## src/rtl/load_unit_pkg.sv

```systemverilog
// Shared definitions for the load unit: opcodes, FSM states, access sizes, imm16 extension.
// Latency: none (declarations only).
// Backpressure: n/a.
package load_unit_pkg;

  localparam logic [5:0] OP_LB  = 6'h20;
  localparam logic [5:0] OP_LH  = 6'h21;
  localparam logic [5:0] OP_LW  = 6'h23;
  localparam logic [5:0] OP_LBU = 6'h24;
  localparam logic [5:0] OP_LHU = 6'h25;

  typedef enum logic [1:0] {
    ST_IDLE = 2'd0,
    ST_REQ  = 2'd1,
    ST_WB   = 2'd2
  } state_t;

  typedef enum logic [1:0] {
    SZ_BYTE = 2'd0,
    SZ_HALF = 2'd1,
    SZ_WORD = 2'd2,
    SZ_NONE = 2'd3
  } size_t;

  // imm16 -> 32-bit two's complement offset
  function automatic logic [31:0] sign_extend(input logic [15:0] v);
    return {{16{v[15]}}, v};
  endfunction

endpackage

```

## src/rtl/load_unit_if.sv

```systemverilog
// Data-memory read port: req/ack handshake carrying a word address and returned word.
// Latency: none (wiring only).
// Backpressure: requester holds mem_req and mem_addr until the memory asserts mem_ack.
interface load_unit_if #(
  parameter int DATA_W = 32
);
  logic              mem_req;
  logic [31:0]       mem_addr;
  logic              mem_ack;
  logic [DATA_W-1:0] mem_rdata;

  modport master (output mem_req, output mem_addr, input mem_ack, input mem_rdata);
  modport slave  (input mem_req, input mem_addr, output mem_ack, output mem_rdata);
endinterface

```

## src/rtl/load_unit_align_extend.sv

```systemverilog
// Selects the byte/half lane of a read word, extends it, and flags bad opcodes or alignment.
// Latency: combinational.
// Backpressure: none.
module load_align_extend
  import load_unit_pkg::*;
#(
  parameter int DATA_W = 32
) (
  input  logic [DATA_W-1:0] rdata,
  input  logic [1:0]        ea_lo,
  input  logic [5:0]        opcode,
  output logic [DATA_W-1:0] data,
  output logic              misalign,
  output logic              illegal
);

  size_t       size;
  logic        is_signed;
  logic [7:0]  byte_lane;
  logic [15:0] half_lane;

  assign byte_lane = rdata[{ea_lo, 3'b000} +: 8];
  assign half_lane = rdata[{ea_lo[1], 4'b0000} +: 16];

  // Decode access size and signedness from the opcode
  always_comb begin
    size      = SZ_NONE;
    is_signed = 1'b0;
    case (opcode)
      OP_LB:  begin size = SZ_BYTE; is_signed = 1'b1; end
      OP_LBU: size = SZ_BYTE;
      OP_LH:  begin size = SZ_HALF; is_signed = 1'b1; end
      OP_LHU: size = SZ_HALF;
      OP_LW:  size = SZ_WORD;
      default: size = SZ_NONE;
    endcase
  end

  // Lane extraction, extension and fault flags
  always_comb begin
    data     = rdata;
    illegal  = (size == SZ_NONE);
    misalign = 1'b0;
    case (size)
      SZ_BYTE: data = {{(DATA_W-8){is_signed & byte_lane[7]}}, byte_lane};
      SZ_HALF: begin
        data     = {{(DATA_W-16){is_signed & half_lane[15]}}, half_lane};
        misalign = ea_lo[0];
      end
      SZ_WORD: misalign = (ea_lo != 2'b00);
      default: data = rdata;
    endcase
  end

endmodule

```

## src/rtl/load_unit.sv

```systemverilog
// MIPS load execution (lb/lh/lw/lbu/lhu): EA = rs + simm16, memory read, align/extend, write-back.
// Latency: start sampled at edge N, ack in first REQ cycle -> done/reg_write in cycle N+2; +1 per wait.
// Backpressure: waits in REQ for mem_ack; start ignored while busy. Option LOAD_TIMEOUT_EN aborts stalled reads.
module load_unit
  import load_unit_pkg::*;
#(
  parameter int DATA_W         = 32,
  parameter int TIMEOUT_CYCLES = 16
) (
  input  logic              clk,
  input  logic              reset,
  input  logic              start,
  input  logic [31:0]       instruction,
  input  logic [DATA_W-1:0] Read_data1,
  output logic              busy,
  load_unit_if.master       mem,
  output logic              reg_write,
  output logic [4:0]        write_reg,
  output logic [DATA_W-1:0] write_data,
  output logic              done,
  output logic              error
);

  state_t            state_q, state_d;
  logic [31:0]       ea_q, ea_d;
  logic [5:0]        op_q;
  logic [4:0]        rt_q;
  logic              fault_q;
  logic [DATA_W-1:0] ext_data;
  logic              misalign, illegal, bad_req;
  logic [1:0]        sel_lo;
  logic [5:0]        sel_op;
  logic              timeout_hit;
  logic              unused_instr;

  assign unused_instr = ^instruction[25:21];

  assign ea_d = Read_data1 + sign_extend(instruction[15:0]);

  // The checker sees the incoming instruction in IDLE and the captured one afterwards
  assign sel_lo  = (state_q == ST_IDLE) ? ea_d[1:0] : ea_q[1:0];
  assign sel_op  = (state_q == ST_IDLE) ? instruction[31:26] : op_q;
  assign bad_req = misalign | illegal;

  load_align_extend #(.DATA_W(DATA_W)) u_align (
    .rdata    (mem.mem_rdata),
    .ea_lo    (sel_lo),
    .opcode   (sel_op),
    .data     (ext_data),
    .misalign (misalign),
    .illegal  (illegal)
  );

`ifdef LOAD_TIMEOUT_EN
  localparam int CW = $clog2(TIMEOUT_CYCLES + 1);
  localparam logic [CW-1:0] TO_LAST = CW'(TIMEOUT_CYCLES - 1);
  logic [CW-1:0] cnt_q;

  // REQ cycle counter, cleared whenever a request is launched
  always_ff @(posedge clk or negedge reset) begin
    if (!reset)                                  cnt_q <= '0;
    else if (state_q == ST_IDLE && start)        cnt_q <= '0;
    else if (state_q == ST_REQ && !mem.mem_ack)  cnt_q <= cnt_q + CW'(1);
  end

  assign timeout_hit = (state_q == ST_REQ) && !mem.mem_ack && (cnt_q == TO_LAST);
`else
  assign timeout_hit = 1'b0;
`endif

  // State register
  always_ff @(posedge clk or negedge reset) begin
    if (!reset) state_q <= ST_IDLE;
    else        state_q <= state_d;
  end

  // Next state and handshake/strobe outputs
  always_comb begin
    state_d = state_q;
    case (state_q)
      ST_IDLE: if (start) state_d = bad_req ? ST_WB : ST_REQ;
      ST_REQ:  if (mem.mem_ack || timeout_hit) state_d = ST_WB;
      ST_WB:   state_d = ST_IDLE;
      default: state_d = ST_IDLE;
    endcase
  end

  assign busy         = (state_q != ST_IDLE);
  assign mem.mem_req  = (state_q == ST_REQ);
  assign mem.mem_addr = {ea_q[31:2], 2'b00};
  assign done         = (state_q == ST_WB);
  assign error        = done & fault_q;
  assign reg_write    = done & ~fault_q & (rt_q != 5'd0);

  // Request capture in IDLE and result capture on the way into WB
  always_ff @(posedge clk or negedge reset) begin
    if (!reset) begin
      ea_q       <= '0;
      op_q       <= '0;
      rt_q       <= '0;
      fault_q    <= 1'b0;
      write_reg  <= '0;
      write_data <= '0;
    end else begin
      if (state_q == ST_IDLE && start) begin
        ea_q    <= ea_d;
        op_q    <= instruction[31:26];
        rt_q    <= instruction[20:16];
        fault_q <= bad_req;
        if (bad_req) write_reg <= instruction[20:16];
      end
      if (state_q == ST_REQ && mem.mem_ack) begin
        write_data <= ext_data;
        write_reg  <= rt_q;
      end else if (timeout_hit) begin
        fault_q   <= 1'b1;
        write_reg <= rt_q;
      end
    end
  end

endmodule

```

## src/flat_wrapper.sv

```systemverilog
// flat-port wrapper written by rule: the top's interface ports become plain ports
module load_unit_flat import load_unit_pkg::*;
#(
  parameter int DATA_W         = 32,
  parameter int TIMEOUT_CYCLES = 16
)
  (clk, reset, start, instruction, Read_data1, busy, reg_write, write_reg, write_data, done, error, mem_mem_req, mem_mem_addr, mem_mem_ack, mem_mem_rdata);
  load_unit_if #(.DATA_W(DATA_W)) mem_i ();
  input  logic clk;
  input  logic reset;
  input  logic start;
  input  logic [31:0] instruction;
  input  logic [DATA_W-1:0] Read_data1;
  output logic busy;
  output logic reg_write;
  output logic [4:0] write_reg;
  output logic [DATA_W-1:0] write_data;
  output logic done;
  output logic error;
  output wire logic [$bits(mem_i.mem_req)-1:0] mem_mem_req;
  output wire logic [$bits(mem_i.mem_addr)-1:0] mem_mem_addr;
  input wire logic [$bits(mem_i.mem_ack)-1:0] mem_mem_ack;
  input wire logic [$bits(mem_i.mem_rdata)-1:0] mem_mem_rdata;
  assign mem_mem_req = mem_i.mem_req;
  assign mem_mem_addr = mem_i.mem_addr;
  assign mem_i.mem_ack = mem_mem_ack;
  assign mem_i.mem_rdata = mem_mem_rdata;
  load_unit #(.DATA_W(DATA_W), .TIMEOUT_CYCLES(TIMEOUT_CYCLES)) u_core (.clk(clk), .reset(reset), .start(start), .instruction(instruction), .Read_data1(Read_data1), .busy(busy), .mem(mem_i), .reg_write(reg_write), .write_reg(write_reg), .write_data(write_data), .done(done), .error(error));
endmodule
```

## config.mk

```make
export PLATFORM = ihp-sg13g2
export DESIGN_NAME = load_unit_flat
export DESIGN_NICKNAME = d
export VERILOG_FILES = /design/src/rtl/load_unit_pkg.sv /design/src/rtl/load_unit_if.sv /design/src/rtl/load_unit_align_extend.sv /design/src/rtl/load_unit.sv /design/src/flat_wrapper.sv
export SDC_FILE = /design/constraint.sdc
export NUM_CORES = 1
export LEC_CHECK = 0
export ABC_AREA = 1
export BUFFER_PORTS_ARGS = -buffer_cell sg13g2_buf_2
export CAP_MARGIN = 20
export CORE_ASPECT_RATIO = 0.6
export CORE_MARGIN = 20
export CORE_UTILIZATION = 35
export CTS_CLUSTER_DIAMETER = 50
export CTS_CLUSTER_SIZE = 8
export DETAILED_ROUTE_END_ITERATION = 10
export PLACE_DENSITY = 0.6
export SLEW_MARGIN = 25
export SYNTH_ARGS = -nofsm -noshare
export SYNTH_HDL_FRONTEND = slang
export SYNTH_SLANG_ARGS = --single-unit
```

## constraint.sdc

```tcl
create_clock -name clk -period 1.9 [get_ports clk]
set_input_delay 0.19 -clock clk [delete_from_list [all_inputs] [get_ports clk]]
set_output_delay 0.19 -clock clk [all_outputs]
set_load 0.01 [all_outputs]
```

==> run metrics <==
Starting DRT DRC Count=between 150 and 200; Worst-path clk slew=30 ps; Yosys top cell by area=dfrbpq_1; Vias/cell=~5.3; number of port buffers=166; Pwr Density=633 nW/um^2; total grt overflow=0; synthesized instance count=~730; Die Area=43,100 sq um; Clock Latency Late Sink=290 ps; vias=5,031; Rows=33; fillers=1,691; DRC=0; Unique masters post-synth=28; max-fanout violation count=1; first-pass GRT wire length=35,900 microns; startpoint types=flip-flop; Final Max Slew Viols=0; largest registers=u_core.ea_q x32, u_core.write_data x32, u_core.op_q x6; maximum vdd drop=roughly 10 mV; prevailing post-synth register cell=dfrbpq_1; Worst EP required=2060 ps; ratio of final minimum period to clock period=about nine tenths; DR pass1 iterations=4; antenna cells=0; worst hold start=instruction[30]; crit path cell chain=nor2_2 -> inv_1 -> o21ai_1 -> nand2_1 -> buf_1 -> nor2_1 -> inv_1 -> nor2_1 -> o21ai_1 -> buf_1 -> a22oi_1; Metal4 wire len=131 microns; Metal3 Wirelength=11,200 microns; Well Taps=0; Slew HR=89.3%; leading post-synthesis cells by cell area=dfrbpq_1 (42%), nand2_1 (7.0%), a21oi_1 (6.9%); layout cell share with drive strength beyond 1=26.0%; Initial Util=36.3%; Post-CTS Hold Buffers=0; final wirelength=23,100 microns; status=complete, but fails checks; syn_area_per_cell=about 13 sq um; Metal2 Wirelength=11,700 microns; CTS tree=done; most instantiated cells after synthesis=nand2_1 (93), dfrbpq_1 (83), nor2_1 (82); Worst Max-Slew Pin Slew=~270 ps; nets=roughly 1.0k; CTS sink count=between 80 and 90; Pleak=between 900 and 1000 nW; Core Area=26,800 sq um; Final Power=7.70 mW; CTS root buffer=buf_8; vias in the first global route=between 5k and 6k; Fmax=0.591 GHz; critical path arrival=1850 ps; clk buf depth=2; I/O pins=174; fin crit period=1690 ps; crit end category=flip-flop; Layout Skew=around 3.6 ps; chip width=255 microns; Core Util, Final=45.5%; Setup CP Type=flip-flop to flip-flop; max incr delay on CP=200 ps; die height=~170 microns; slowest cell on the critical path=dfrbpq_1; area delta synth->final=25.3%; Seq/Total Area, Yosys=41.9%; H-tree depth=4; Detail Placement HPWL=19,400 microns; Final Hold Fails=0; largest net degree at the start of global routing=17; final antenna-violating net count=0; # setup viols final=0; RSZ-0062 raised after global routing=no; crit-path max FO=8; wire per inst=24.4 microns; global-route usage over all layers=7.21%; failing checks=max-fanout violations; share of the synthesized area in the top cell type=between 40% and 50%; post-synth design cell area=9710 sq um; MaxCap Viol Count=0; CTS buffer count=17; initial antenna violation count=0; number of synthesized register bits=83; r2r startpoint=u_core.state_q[0]; Tightest Hold Check Type=primary input to flip-flop; Crit. Startpoint=u_core.state_q[0]; routability cong.=0.533; Ys Warns=1; most common cell in the synthesized netlist=nand2_1
## through the flow
step / instances / TNS, ps / hold slack [ps] / setup slack [ps] / area (sq um)
6_report: 947 / 0 / 88.5 / 207 / 12200
5_1_grt: 947 / 0 / 73.7 / 2.45 / 12200
4_1_cts: 943 / 0 / 74.3 / 95.3 / 12100
3_5_place_dp: 913 / -65.0 / 283 / -28.6 / 11300
3_3_place_gp: 913 / -11.0 / 279 / -11.0 / 11300
2_1_floorplan: 729 / 0 / 266 / 201 / 9720
## repair_timing
item / CTS / global route
gates resized for setup: 0 / 4
setup buffers: 0 / 4
endpoints found under the setup margin: 0 / 27
## worst max-delay path: cells and delay by family (launching register included)
| kind | cells | cell delay [ps] |
|---|---|---|
| flops | 1 | 200 |
| simple gates | 4 | 420 |
| buf+inv | 4 | 500 |
| compound gates | 3 | 440 |
## layout by cell type (no fill, tap or decap)
master    count
nand2b_1     14
nor3_1       14
nor2_1       81
or3_1         1
and2_1        3
nor2_2        1
a21o_1        3
a21oi_2       1
buf_16       16
nand3_1      15
or2_1         3
dfrbpq_1     83
xnor2_1      24
nand2_2      41
tielo         2
mux2_1        3
buf_4         3
nand2_1      93
buf_2       175
xor2_1       22
buf_1        73
nor2b_1      21
a22oi_1      24
inv_2         1
buf_8         1
inv_4         1
a21oi_1      74
or2_2         6
inv_1        89
nand3b_1      1
o21ai_1      58
## cells by family (layout without fill, tap and decap cells)
kind of cell	after synthesis	in the layout	share of synthesized area [%]
AND/OR/NAND/NOR	294	294	25.1
AO/OA/AOI/OAI	160	160	15.6
buffers and inverters	141	359	9.92
flip-flops	83	83	41.9
XOR/XNOR	46	46	6.88
multiplexers	3	3	0.560
other	1	2	0.0747
## final cells by class
type                       count  area (sq um)  area share, %
clock buffer                  17           749           6.16
clock inverter                13          70.8          0.581
inverter                      78           432           3.55
multi-input combinational    503          4680           38.4
sequential                    83          4070           33.4
tie                            2          14.5          0.119
timing repair buffer         251          2160           17.8
## per-layer routing
layer / track usage (%) / up-vias / share of wire [%]
Metal1: - / 2784 / -
Metal2: 16.3 / 2223 / 51
Metal3: 12.9 / 22 / 49
Metal4: 0 / 2 / 0.57
Metal5: 0 / - / 0.0087
## worst paths after layout
kind,endpoint,slack (ps),depth (start not counted)
setup / recovery,u_core.write_data[30],210,11
hold / removal,u_core.op_q[4],90,3
setup reg to reg,u_core.write_data[30],210,11
hold reg to reg,u_core.write_data[1],290,2
max in group asynchronous,u_core.write_data[3],1210,3
min in group asynchronous,u_core.ea_q[4],270,2
## power breakdown
| part | total (mW) | internal [mW] | switching [mW] |
|---|---|---|---|
| clock network | 1.89 | 1.28 | 0.610 |
| logic | 2.18 | 0.941 | 1.24 |
| registers | 3.64 | 3.37 | 0.265 |
(Power assumes the default switching activity.)
